==> src/rtl/hazard_ctrl.sv <==
// -----------------------------------------------------------------------------
// hazard_ctrl
//
// Pipeline hazard controller for the RV32I core. It watches the register and
// CSR addresses in the ID/EX, EX/MEM and MEM/WB segment registers and decides:
//   - which segment registers hold (bubbleX) or clear (flushX) this cycle,
//   - where the EX stage takes its operands and CSR value from (forwarding),
//   - how long a multi-cycle mul/div instruction keeps EX occupied.
//
// Parameters:
//   MD_LAT         cycles a mul/div occupies EX (1..16)
//
// Ports:
//   clk, rst                      clock, synchronous active-high reset
//   reg1/2_src_ID, reg1/2_read_ID ID source registers and their read enables
//   reg1/2_src_EX, reg_dest_EX    ID/EX register addresses
//   load_EX                       EX instruction is a load
//   reg_dest_MEM/WB, reg_write_*  MEM/WB destination and write enable
//   csr_src_EX, csr_dest_MEM/WB   CSR addresses
//   csr_write_MEM/WB              MEM/WB instruction writes a CSR
//   br_EX, jalr_EX, jal_ID        control-flow redirects
//   md_start_EX                   mul/div instruction in EX
//   dcache_miss                   data cache miss in MEM (level, held)
//   bubbleF..W, flushF..W         segment register hold / clear
//   op1_sel, op2_sel, csr_sel     EX source select (0 file, 1 MEM, 2 WB)
//   md_done                       one-cycle pulse in the mul/div release cycle
// -----------------------------------------------------------------------------
module hazard_ctrl #(
  parameter int MD_LAT = 4
) (
  input  logic        clk,
  input  logic        rst,
  input  logic [4:0]  reg1_src_ID,
  input  logic [4:0]  reg2_src_ID,
  input  logic        reg1_read_ID,
  input  logic        reg2_read_ID,
  input  logic [4:0]  reg1_src_EX,
  input  logic [4:0]  reg2_src_EX,
  input  logic [4:0]  reg_dest_EX,
  input  logic        load_EX,
  input  logic [4:0]  reg_dest_MEM,
  input  logic [4:0]  reg_dest_WB,
  input  logic        reg_write_MEM,
  input  logic        reg_write_WB,
  input  logic [11:0] csr_src_EX,
  input  logic [11:0] csr_dest_MEM,
  input  logic [11:0] csr_dest_WB,
  input  logic        csr_write_MEM,
  input  logic        csr_write_WB,
  input  logic        br_EX,
  input  logic        jalr_EX,
  input  logic        jal_ID,
  input  logic        md_start_EX,
  input  logic        dcache_miss,
  output logic        bubbleF,
  output logic        bubbleD,
  output logic        bubbleE,
  output logic        bubbleM,
  output logic        bubbleW,
  output logic        flushF,
  output logic        flushD,
  output logic        flushE,
  output logic        flushM,
  output logic        flushW,
  output logic [1:0]  op1_sel,
  output logic [1:0]  op2_sel,
  output logic [1:0]  csr_sel,
  output logic        md_done
);

  typedef enum logic {
    IDLE = 1'b0,
    BUSY = 1'b1
  } state_t;

  // Forwarding select encoding shared by operand and CSR paths.
  localparam logic [1:0] SEL_FILE = 2'd0;
  localparam logic [1:0] SEL_MEM  = 2'd1;
  localparam logic [1:0] SEL_WB   = 2'd2;

  // The first EX cycle is spent in IDLE, so the counter covers the remaining
  // MD_LAT-1 cycles, the last of which (cnt == 0) is the release cycle.
  localparam bit          MD_MULTI   = (MD_LAT > 1);
  localparam int          CNT_INIT_I = MD_MULTI ? (MD_LAT - 2) : 0;
  localparam logic [3:0]  CNT_INIT   = CNT_INIT_I[3:0];

  state_t     r_state;
  logic [3:0] r_cnt;

  logic w_md_hold;
  logic w_redirect;
  logic w_load_use;

  // ---------------------------------------------------------------------------
  // Hazard detection
  // ---------------------------------------------------------------------------
  assign w_md_hold  = ((r_state == BUSY) && (r_cnt != 4'd0)) ||
                      ((r_state == IDLE) && md_start_EX && MD_MULTI);

  assign w_redirect = br_EX | jalr_EX;

  assign w_load_use = load_EX && (reg_dest_EX != 5'd0) &&
                      ((reg1_read_ID && (reg1_src_ID == reg_dest_EX)) ||
                       (reg2_read_ID && (reg2_src_ID == reg_dest_EX)));

  // Release cycle: BUSY with the counter exhausted. A cache miss freezes the
  // FSM, so the pulse waits until the miss clears to avoid issuing it twice.
  assign md_done = !rst && !dcache_miss && (r_state == BUSY) && (r_cnt == 4'd0);

  // ---------------------------------------------------------------------------
  // Stall / flush priority
  // ---------------------------------------------------------------------------
  always_comb begin
    // NOTE: every output gets a default before the priority chain so no path
    // leaves a signal unassigned, which would otherwise infer a latch.
    bubbleF = 1'b0;
    bubbleD = 1'b0;
    bubbleE = 1'b0;
    bubbleM = 1'b0;
    bubbleW = 1'b0;
    flushF  = 1'b0;
    flushD  = 1'b0;
    flushE  = 1'b0;
    flushM  = 1'b0;
    flushW  = 1'b0;

    if (rst) begin
      flushF = 1'b1;
      flushD = 1'b1;
      flushE = 1'b1;
      flushM = 1'b1;
      flushW = 1'b1;
    end else if (dcache_miss) begin
      // Everything up to MEM waits for the data; WB takes a bubble.
      bubbleF = 1'b1;
      bubbleD = 1'b1;
      bubbleE = 1'b1;
      bubbleM = 1'b1;
      flushW  = 1'b1;
    end else if (w_md_hold) begin
      // Mul/div keeps EX; MEM receives a bubble instead of a partial result.
      bubbleF = 1'b1;
      bubbleD = 1'b1;
      bubbleE = 1'b1;
      flushM  = 1'b1;
    end else if (w_redirect) begin
      flushD = 1'b1;
      flushE = 1'b1;
    end else if (w_load_use) begin
      bubbleF = 1'b1;
      bubbleD = 1'b1;
      flushE  = 1'b1;
    end else if (jal_ID) begin
      flushD = 1'b1;
    end
  end

  // ---------------------------------------------------------------------------
  // Forwarding
  // ---------------------------------------------------------------------------
  function automatic logic [1:0] reg_fwd(input logic [4:0] src);
    if (reg_write_MEM && (reg_dest_MEM != 5'd0) && (reg_dest_MEM == src))
      return SEL_MEM;
    else if (reg_write_WB && (reg_dest_WB != 5'd0) && (reg_dest_WB == src))
      return SEL_WB;
    else
      return SEL_FILE;
  endfunction

  // CSR address 0 is a real CSR, so no zero exclusion here.
  function automatic logic [1:0] csr_fwd(input logic [11:0] src);
    if (csr_write_MEM && (csr_dest_MEM == src))
      return SEL_MEM;
    else if (csr_write_WB && (csr_dest_WB == src))
      return SEL_WB;
    else
      return SEL_FILE;
  endfunction

  assign op1_sel = rst ? SEL_FILE : reg_fwd(reg1_src_EX);
  assign op2_sel = rst ? SEL_FILE : reg_fwd(reg2_src_EX);
  assign csr_sel = rst ? SEL_FILE : csr_fwd(csr_src_EX);

  // ---------------------------------------------------------------------------
  // Mul/div FSM
  // ---------------------------------------------------------------------------
  // NOTE: state registers use non-blocking assignments so every flop samples
  // the pre-edge values, independent of statement order.
  always_ff @(posedge clk) begin
    if (rst) begin
      r_state <= IDLE;
      r_cnt   <= 4'd0;
    end else if (!dcache_miss) begin
      case (r_state)
        IDLE: begin
          if (md_start_EX && MD_MULTI) begin
            r_state <= BUSY;
            r_cnt   <= CNT_INIT;
          end
        end
        BUSY: begin
          // md_start_EX is still high in the release cycle; it is ignored here.
          if (r_cnt != 4'd0)
            r_cnt <= r_cnt - 4'd1;
          else
            r_state <= IDLE;
        end
        default: begin
          r_state <= IDLE;
          r_cnt   <= 4'd0;
        end
      endcase
    end
  end

endmodule

==> config.mk <==
export PLATFORM = asap7
export DESIGN_NAME = hazard_ctrl
export DESIGN_NICKNAME = d
export VERILOG_FILES = /design/src/rtl/hazard_ctrl.sv
export SDC_FILE = /design/constraint.sdc
export NUM_CORES = 1
export LEC_CHECK = 0
export ABC_CLOCK_PERIOD_IN_PS = 360
export BUFFER_PORTS_ARGS = -buffer_cell BUFx3_ASAP7_75t_R
export CAP_MARGIN = 20
export CORE_ASPECT_RATIO = 1.1
export CORE_MARGIN = 1
export CORE_UTILIZATION = 44
export CORNER = TC
export DETAILED_ROUTE_END_ITERATION = 12
export GPL_TIMING_DRIVEN = 1
export HOLD_SLACK_MARGIN = 10.0
export PLACE_DENSITY = 0.79
export SYNTH_ARGS = -nofsm -noshare
export SYNTH_HDL_FRONTEND = slang
export SYNTH_SLANG_ARGS = --single-unit
==> constraint.sdc <==
# times in ps, capacitances in fF
create_clock -name clk -period 360 [get_ports clk]
set_clock_uncertainty 15 [all_clocks]
set_input_delay 72 -clock clk [delete_from_list [all_inputs] [get_ports clk]]
set_output_delay 72 -clock clk [all_outputs]
set_load 1 [all_outputs]
Word level (Yosys, flattened, before mapping). Cells that the tools add are included.

Bits of input ports: 85. Output and inout bits: 17. Bits in registers: 5.

Eq/ne operators: 10. Reductions and logical operators: 27. Bitwise logic cells: 3. Muxes and demuxes: 39. Add/sub/neg operators: 1.

Operators with widths (number): == test 5 bit (6); two-way mux 1 bit (26); == test 12 bit (2); two-way mux 2 bit (9); logical AND 1 bit (17); nonzero test 5 bit (3); two-way mux 4 bit (2); case mux 4 bit (2 select lines) (1); zero test 4 bit (1); nonzero test 4 bit (1); subtractor 4 x 1 -> 4 bit (second input constant) (1); AND reduction 3 bit (1); zero test 1 bit (2); logical OR 1 bit (2); != test 2 x 1 -> 1 bit (second input constant) (1); != test 2 bit (second input constant) (1); inverter 1 bit (2); case mux 1 bit (2 select lines) (1); OR 1 bit (1).

Depth between registers and ports, before layout. Gate-level depths: netlist of run 1.

Word-level depth: 9. Gate-level depth with buffers: 6. Gate-level depth less buffers: 4.

Least setup slack after synthesis of run 1. Ideal clock, no wire load.

Kind: register to output. Start point: register r_cnt[0]. End point: output port bubbleF. Cell stages (with the launch flop): 6. Data required time: 273.0 ps. Setup slack: 58.8 ps. Buffers on the path: 1. Data arrival time: 214.2 ps. Cell sequence: DFFHQNx1 AND3x4 AND4x2 NOR2x2 AO21x2 BUFx2.

Longest elaborated chain between the ends: 6.

RTL lines: from (decl) (RTL line 88) `logic [3:0] r_cnt;`; from (signal assigned) (RTL line 204) `r_cnt <= r_cnt - 4'd1;`; nonzero test 4 bit (RTL line 97) `assign w_md_hold = ((r_state == BUSY) && (r_cnt != 4'd0)) ||`; logical AND 1 bit (RTL line 97); logical OR 1 bit (RTL line 97); two-way mux 1 bit (3 in a row); to (decl) (RTL line 55) `output logic bubbleF,`.

No other way between the ends.

Worst setup path after layout of run 1.
Start point: register r_cnt[0]. End point: output port flushE.

Longest elaborated chain between the ends: 6.

RTL lines: nonzero test 4 bit (RTL line 97); logical AND 1 bit (RTL line 97); logical OR 1 bit (RTL line 97); two-way mux 1 bit (RTL line 140) `end else if (w_md_hold) begin`; two-way mux 1 bit (RTL line 133) `end else if (dcache_miss) begin`; two-way mux 1 bit (RTL line 127) `if (rst) begin`; to (decl) (RTL line 62) `output logic flushE,`.

No other way between the ends.

==> results.py, run 1 <==
metrics = {
    "critical_path": {
        "reg2reg_to": "r_cnt[3]",
        "arrival_ps": 258,
        "end_kind": "primary output",
        "critPathKind": "flip-flop to primary output",
        "cp-start-kind": "flip-flop",
        "reg2reg_from": "r_cnt[0]",
        "r2r_cells": 4,
        "cp.required_ps": 273,
        "r2r_slack_ps": 128,
        "cp_max_fo": 6,
    },
    "pwr": {
        "switching_power_mw": 0.03351,
        "switching_share_pct": 29.50,
        "p_leak_nw": 24.66,
        "seq_power_share_pct": 17.2,
        "power_mw": 0.1136,
        "clkPwrFrac_pct": 15.9,
        "power_density_nw_per_um2": 4007,
        "peakVddDrop_mv": 0.9309,
        "p_comb_share_pct": 67.0,
        "internal-power_mw": 0.08005,
    },
    "timing": {
        "rsz0062_at_grt": "false",
        "min_period_ps": 344.7,
        "tightest_slew_ps": 60.64,
        "finalWorstSetupSlack_ps": 15.30,
        "post-route-period-util_pct": 95.75,
        "hold_viol": 0,
        "tns_ps": 0,
        "setup_viol": 0,
        "finalHoldWorstSlack_ps": 47.81,
        "finalMaxSlewViolations": 0,
        "slew_headroom_pct": 81.05,
        "fmax_mhz": 2901,
    },
    "job": {
        "cap_violations": 0,
    },
    "synthesis": {
        "synth_top_area_share_pct": 27.21,
        "syn_nets": 227,
        "syn-cell-area_um2": 18.27,
        "netlist_top_cells_area": "XNOR2x2 27%, XOR2x2 18%, DFFHQNx1 8.0%",
        "yosys_warnings": 1,
        "ys_ff_latch": 5,
        "syn-instance-count": 142,
        "synth-main-ff-cell": "DFFHQNx1",
        "avgSynthCellArea_um2": 0.1287,
        "yosysTopAreaCell": "XNOR2x2",
        "seq_area_frac_synth_pct": 7.981,
        "async_flop_share_pct": 0,
        "ys_types": 34,
    },
    "grt": {
        "grt_max_degree": 12,
        "grt_pass1_vias": 1800,
        "grt.overflow.total": 0,
        "grt_usage_pct": 8.293,
        "grt_pass1_wl_um": 758,
    },
    "clocking": {
        "postCtsSetupRepairBufs": 0,
        "clk_latency_ps": 36,
        "cts_tree": "built",
        "cts-htree-levels": 1,
        "hold_buffers": 0,
        "cts_buffer_depth": 2,
        "path_clk_slew_ps": 12,
        "cts_buffers": 3,
        "cts_root_buf": "BUFx2",
        "cts_sinks": 5,
        "cts.repair.resized": 0,
    },
    "floorplanning": {
        "die-area_um2": 71.31,
        "die_h_um": 8.757,
        "rows": 24,
        "core-area_um2": 39.54,
        "start_util_pct": 46.20,
        "ios": 102,
        "die_w_um": 8.143,
    },
    "finish": {
        "final_cell_mix": "100 x BUFx3, 31 x XNOR2x2, 20 x XOR2x2",
        "final_common_cell": "BUFx3",
        "drive_above_1_share_pct": 74.79,
        "syn_to_final_growth_pct": 55.15,
        "layout.nets": 328,
        "antenna-diode-count": 0,
    },
    "hold_path": {
        "hold_end": "r_cnt[1]",
        "min_from": "rst",
        "hold_class": "input pin to flip-flop",
        "worstHoldPathCells": 2,
    },
    "placement": {
        "pre_cts_slack_ps": 43.15,
        "place_hpwl_um": 441.8,
        "place_congestion": 0.5234,
        "port-buffer-count": 100,
    },
    "routing": {
        "dr.first_iter.drc_count": 9,
        "num_vias": 1643,
        "drt-m2-wl_um": 141,
        "drtPass1Iterations": 2,
        "vias_per_cell": 5.666,
        "wl_m3_um": 198,
        "routed_wl_um": 464,
        "routedWlPerCell_um": 1.600,
        "drc": 0,
        "postRouteAntennaNets": 0,
        "dr_wl_m4_um": 64,
    },
    "outcome": {
        "status": "completed",
    },
}
-- metrics by stage --
| step | area (um^2) | cells | util [%] |
|---|---|---|---|
| 6_report | 28.34 | 290 | 71.68 |
| 5_1_grt | 28.34 | 290 | 71.68 |
| 4_1_cts | 28.34 | 290 | 71.68 |
| 3_5_place_dp | 28.05 | 286 | 70.94 |
| 3_3_place_gp | 28.05 | 286 | 70.94 |
| 2_1_floorplan | 18.27 | 142 | - |
-- registers in the layout (all words and copies together) (netlist names) --
signal	cells
r_state	1
r_cnt	4
-- cell type report --
class                   instances  area (um^2)
clock buffers                   4       0.2916
fillers                       223        11.20
inverters                      15       0.6853
multi-input cells             117        15.72
flip-flops and latches          5        1.458
well taps                      48        1.400
tie cells                       1      0.04374
repair buffers                100        8.748
-- critical path, stage by stage, from the launching register on --
cell and delay [ps]:
DFFHQNx1 74, AND3x4 38, AND4x2 43, OA211x2 29, AO21x2 20, BUFx3 16
-- synthesized netlist by cell type, types with 2 or more instances --
cell and n:
OR3x1 3, AO21x2 2, XNOR2x2 31, OR4x1 5, INVx2 2, OA211x2 3
AO32x1 3, AND3x1 4, OR2x2 2, INVx1 13, OR5x1 3, DFFHQNx1 5
AND2x2 4, AND4x2 2, NOR2x1 5, AO31x2 2, AOI21x1 2, NAND2x1 3
AOI221x1 2, OA21x2 4, BUFx2 3, AND4x1 8, XOR2x2 20
-- logic make-up after synthesis --
kind of cell,count (synthesis),share of synthesized area [%]
AO/OA/AOI/OAI,23,17.40
XOR/XNOR,51,44.77
buffers and inverters,19,5.746
flip-flops,5,7.981
other,1,0.2394
AND/OR/NAND/NOR,43,23.86
-- routing by layer --
layer / part of all wire [%] / vias to the layer above / track usage [%]
M1: - / 695 / -
M2: 30 / 763 / 13.76
M3: 43 / 121 / 15.55
M4: 14 / 64 / 5.321
M5: 13 / 0 / 6.522
M6: 0 / 0 / 0
M7: 0 / - / 0
-- worst max path at each step --
stage | start | to | slack (ps) | cells past startpoint
after floorplan | r_cnt[0] | bubbleF | 59 | 5
after global placement | csr_src_EX[10] | csr_sel[0] | 45 | 6
after detailed placement | rst | op2_sel[1] | 43 | 6
after CTS | r_cnt[0] | flushE | 14 | 5
after global routing | r_cnt[0] | bubbleF | 7 | 5
final | r_cnt[0] | flushE | 15 | 5
-- power by group through the flow --
stage               sequential (mW)  clock, mW  combinational, mW
floorplan                    0.0198          0             0.0444
global placement             0.0199          0             0.0760
detailed placement           0.0199          0             0.0763
CTS                          0.0195     0.0183             0.0765
global route                 0.0196     0.0195             0.0790
finish                       0.0195     0.0181             0.0760
Note: power is estimated with default switching activity, not from simulation.
==> inputs of run 2 (changes only) <==
ABC_CLOCK_PERIOD_IN_PS = 350   (was 360)
clock period = 350 ps   (was 360 ps; I/O delays follow)
==> results.py, run 2 (synthesized netlist as in run 1, its figures left out) <==
metrics = {
    "outcome": {
        "status": "completed",
    },
    "finish": {
        "antenna-diode-count": 0,
        "fillerInstances": 234,
        "postLayoutCoreUtil_pct": 71.68,
        "syn_to_final_growth_pct": 55.15,
        "largest_reg_flops": 4,
        "drive_above_1_share_pct": 74.79,
        "layout.nets": 328,
        "seq_area_um2": 1.458,
        "final_cell_mix": "100 x BUFx3, 31 x XNOR2x2, 20 x XOR2x2",
        "largest_register": "r_cnt",
        "final_common_cell": "BUFx3",
        "largestRegisters": "r_cnt x4, r_state x1",
        "instances_no_fill": 290,
        "multi_input_area_um2": 15.72,
    },
    "routing": {
        "drc": 0,
        "routed_wl_um": 472,
        "vias_per_cell": 5.883,
        "num_vias": 1706,
        "routedWlPerCell_um": 1.628,
        "dr.first_iter.drc_count": 3,
        "postRouteAntennaNets": 0,
        "drtPass1Iterations": 2,
    },
    "clocking": {
        "postCtsSetupRepairBufs": 0,
        "cts_buffer_depth": 2,
        "cts-htree-levels": 1,
        "cts_buffers": 3,
        "cts_tree": "built",
        "hold_buffers": 0,
        "cts_root_buf": "BUFx2",
        "path_clk_slew_ps": 12,
        "cts.repair.resized": 0,
        "cts_sinks": 5,
        "clk_latency_ps": 36,
    },
    "timing": {
        "slew_headroom_pct": 80.94,
        "finalMaxSlewViolations": 0,
        "setup_viol": 0,
        "tightest_slew_ps": 60.98,
        "min_period_ps": 342.8,
        "fmax_mhz": 2917,
        "finalWorstSetupSlack_ps": 7.174,
        "rsz0062_at_grt": "false",
        "hold_viol": 0,
        "post-route-period-util_pct": 97.95,
        "tns_ps": 0,
    },
    "placement": {
        "place_congestion": 0.5235,
        "place_hpwl_um": 446.8,
        "port-buffer-count": 100,
        "pre_cts_slack_ps": 37.57,
        "dp.cells": 286,
    },
    "grt": {
        "grt_pass1_wl_um": 754,
        "grt.overflow.total": 0,
        "grt_max_degree": 12,
        "grt_usage_pct": 8.240,
        "grt_pass1_vias": 1804,
    },
    "critical_path": {
        "critPathSlowestCell": "DFFHQNx1",
        "arrival_ps": 258,
        "slowest_delay_ps": 75,
        "end_kind": "primary output",
        "cp_max_fo": 6,
        "cp-start-kind": "flip-flop",
        "cp.required_ps": 265,
        "crit_chain": "AND3x4 -> AND4x2 -> OA211x2 -> AO21x2 -> BUFx3",
        "critPathKind": "flip-flop to primary output",
    },
    "pwr": {
        "power_mw": 0.1170,
        "power_density_nw_per_um2": 4128,
        "p_leak_nw": 24.66,
        "peakVddDrop_mv": 0.7311,
    },
    "hold_path": {
        "hold_class": "input pin to flip-flop",
    },
    "floorplanning": {
        "die-area_um2": 71.31,
        "rows": 24,
        "core-area_um2": 39.54,
        "start_util_pct": 46.20,
        "ios": 102,
        "die_w_um": 8.143,
        "die_h_um": 8.757,
    },
    "job": {
        "cap_violations": 0,
    },
}
[run 2: cell counts in the layout (fill, tap and decap cells not counted)]
Identical to the previous run, type by type.
[run 2: worst paths after layout]
kind,start,endpoint,slack [ps],depth (start not counted)
worst max register to register,r_cnt[0],r_cnt[3],117,4
worst min-delay path,rst,r_cnt[1],47,2
worst min register to register,r_cnt[1],r_cnt[1],61,1
worst max-delay path,r_cnt[0],flushE,7,5
[run 2: where the power goes]
| group | internal (mW) | switching (mW) |
|---|---|---|
| clock network | 0.0114 | 0.00721 |
| registers | 0.0184 | 0.00165 |
| logic | 0.0525 | 0.0258 |
| total | 0.0823 | 0.0346 |
[run 2: stage by stage]
| stage | hold slack, ps | cell area [um^2] |
|---|---|---|
| global placement | 59.86 | 28.05 |
| floorplan | 53.33 | 18.27 |
| CTS | 47.31 | 28.34 |
| global route | 46.97 | 28.34 |
| finish | 46.72 | 28.34 |
| detailed placement | 59.30 | 28.05 |
[run 2: layout make-up]
class / instances / share of cell area [%]
Clock buffer: 4 / 1.029
Inverter: 15 / 2.418
Multi-Input combinational cell: 117 / 55.45
Sequential cell: 5 / 5.144
Tap cell: 48 / 4.938
Tie cell: 1 / 0.1543
Timing Repair Buffer: 100 / 30.86
[run 2: per-layer routing]
metal	vias up	routed length (um)	share of wire [%]	global-route usage, %
M7	-	0	0	0
M6	0	0	0	0
M5	0	58	12	5.918
M4	63	62	13	5.147
M3	127	205	43	15.37
M2	821	145	31	14.36
M1	695	-	-	-
[run 2: worst max-delay path, delay by kind of cell, from the launching register on]
kind / cells / cell delay (ps)
AND/OR/NAND/NOR: 2 / 81
AO/OA/AOI/OAI: 2 / 49
buffers and inverters: 1 / 16
flip-flops: 1 / 75
==> inputs of run 3 (changes only) <==
ABC_CLOCK_PERIOD_IN_PS = unset   (was 350)
CELL_PAD_IN_SITES_DETAIL_PLACEMENT = 1   (was unset)
CELL_PAD_IN_SITES_GLOBAL_PLACEMENT = 1   (was unset)
CORE_UTILIZATION = 31   (was 44)
==> results.py, run 3 (synthesized netlist as in run 1, its figures left out) <==
metrics = {
    "outcome": {
        "status": "completed",
    },
    "clocking": {
        "cts_sinks": 5,
        "path_clk_slew_ps": 11,
        "cts_buffer_depth": 2,
        "postCtsSetupRepairBufs": 0,
        "clk_latency_ps": 35,
        "cts_root_buf": "BUFx2",
        "hold_buffers": 0,
        "cts.repair.resized": 0,
        "cts_buffers": 3,
        "cts-htree-levels": 1,
        "cts_tree": "built",
    },
    "placement": {
        "place_congestion": 0.5489,
        "port-buffer-count": 100,
        "place_hpwl_um": 495.9,
        "dp.cells": 296,
        "dpl_cell_area_um2": 28.34,
    },
    "pwr": {
        "p_comb_share_pct": 67.3,
        "switching_power_mw": 0.03430,
        "p_leak_nw": 24.72,
        "peakVddDrop_mv": 0.9539,
        "power_density_nw_per_um2": 4074,
        "power_mw": 0.1167,
        "clkPwrFrac_pct": 15.4,
        "switching_share_pct": 29.38,
        "internal-power_mw": 0.08241,
        "seq_power_share_pct": 17.3,
    },
    "floorplanning": {
        "die-area_um2": 93.67,
        "start_util_pct": 32.01,
        "core-area_um2": 57.08,
        "rows": 29,
        "die_w_um": 9.319,
        "die_h_um": 10.05,
        "ios": 102,
    },
    "finish": {
        "syn_to_final_growth_pct": 56.82,
        "largestRegisters": "r_cnt x4, r_state x1",
        "layout.nets": 328,
        "final_area_um2": 28.65,
        "postLayoutCoreUtil_pct": 50.19,
        "final_common_cell": "BUFx3",
        "fillerInstances": 447,
        "instances_no_fill": 300,
        "largest_reg_flops": 4,
        "largest_register": "r_cnt",
        "drive_above_1_share_pct": 75.21,
        "antenna-diode-count": 0,
        "final_cell_mix": "100 x BUFx3, 31 x XNOR2x2, 20 x XOR2x2",
    },
    "critical_path": {
        "crit_chain": "AND3x4 -> AND4x2 -> OA211x2 -> AO21x2 -> BUFx3",
        "cp.depth": 5,
        "r2r_slack_ps": 122,
        "endpoint": "flushE",
        "cp.required_ps": 265,
        "cp_max_fo": 6,
        "slowest_delay_ps": 71,
        "crit_family": "simple AND/OR/NAND/NOR gates",
        "end_kind": "primary output",
        "reg2reg_to": "r_cnt[3]",
        "reg2reg_from": "r_cnt[0]",
        "critPathSlowestCell": "DFFHQNx2",
        "crit_buf_inv": 1,
        "critPathKind": "flip-flop to primary output",
        "arrival_ps": 251,
        "cp-start-kind": "flip-flop",
        "r2r_cells": 4,
        "startpoint": "r_cnt[0]",
    },
    "routing": {
        "maxUsedRoutingLayer": "M5",
        "routed_wl_um": 524,
        "drtPass1Iterations": 2,
        "routedWlPerCell_um": 1.747,
        "postRouteAntennaNets": 0,
        "drc": 0,
        "wl_m3_um": 218,
        "vias_per_cell": 5.453,
        "dr.first_iter.drc_count": 14,
        "dr_wl_m4_um": 94,
        "num_vias": 1636,
        "drt-m2-wl_um": 186,
    },
    "timing": {
        "min_period_ps": 336.3,
        "slew_headroom_pct": 81.49,
        "setup_viol": 0,
        "post-route-period-util_pct": 96.10,
        "rsz0062_at_grt": "false",
        "fmax_mhz": 2973,
        "tightest_slew_ps": 59.25,
        "tns_ps": 0,
        "hold_viol": 0,
        "finalMaxSlewViolations": 0,
    },
    "grt": {
        "grt_pass1_vias": 1784,
        "grt_usage_pct": 6.782,
        "grt_pass1_wl_um": 817,
        "grt.overflow.total": 0,
        "grt_max_degree": 12,
    },
    "hold_path": {
        "hold_class": "input pin to flip-flop",
        "min_from": "rst",
    },
    "job": {
        "cap_violations": 0,
    },
}
## run 3: power groups by stage
stage                     logic [mW]  clock network (mW)  registers, mW
after CTS                     0.0791              0.0181         0.0202
after detailed placement      0.0790                   0         0.0206
after floorplan               0.0457                   0         0.0203
final                         0.0785              0.0180         0.0202
after global placement        0.0785                   0         0.0206
after global routing          0.0817              0.0191         0.0203
## run 3: how the worst min path moves through the flow
stage | cells past startpoint | slack [ps] | to
2_1_floorplan | 1 | 53 | r_cnt[1]
3_3_place_gp | 1 | 63 | r_cnt[1]
3_5_place_dp | 1 | 62 | r_cnt[1]
4_1_cts | 2 | 49 | r_cnt[1]
5_1_grt | 2 | 49 | r_cnt[1]
6_report | 2 | 49 | r_cnt[1]
## run 3: final cells by class
| type | instances | area (um^2) | area share [%] |
|---|---|---|---|
| inverters | 15 | 0.6853 | 2.392 |
| flip-flops and latches | 5 | 1.473 | 5.140 |
| tie cells | 1 | 0.04374 | 0.1527 |
| multi-input cells | 117 | 15.72 | 54.86 |
| well taps | 58 | 1.691 | 5.903 |
| clock buffers | 4 | 0.2916 | 1.018 |
| repair buffers | 100 | 8.748 | 30.53 |
## run 3: worst reg2reg max path, delay by kind of cell, from the launching register on
kind | cells | stage delay [ps]
AOI/OAI and AO/OA | 1 | 29
DFF | 1 | 71
and+or+nand+nor | 3 | 102
## run 3: metrics by stage
step	hold WS, ps	setup slack [ps]
global placement	63.11	36.58
finish	48.81	13.67
floorplan	53.33	50.83
CTS	48.60	4.047
detailed placement	62.47	35.55
global route	49.08	7.874
## run 3: routing by layer
layer  vias up  global-route usage, %
M1         695                      -
M2         789                  13.08
M3         124                  12.71
M4          28                  5.493
M5           0                  2.024
M6           0                      0
M7           -                      0
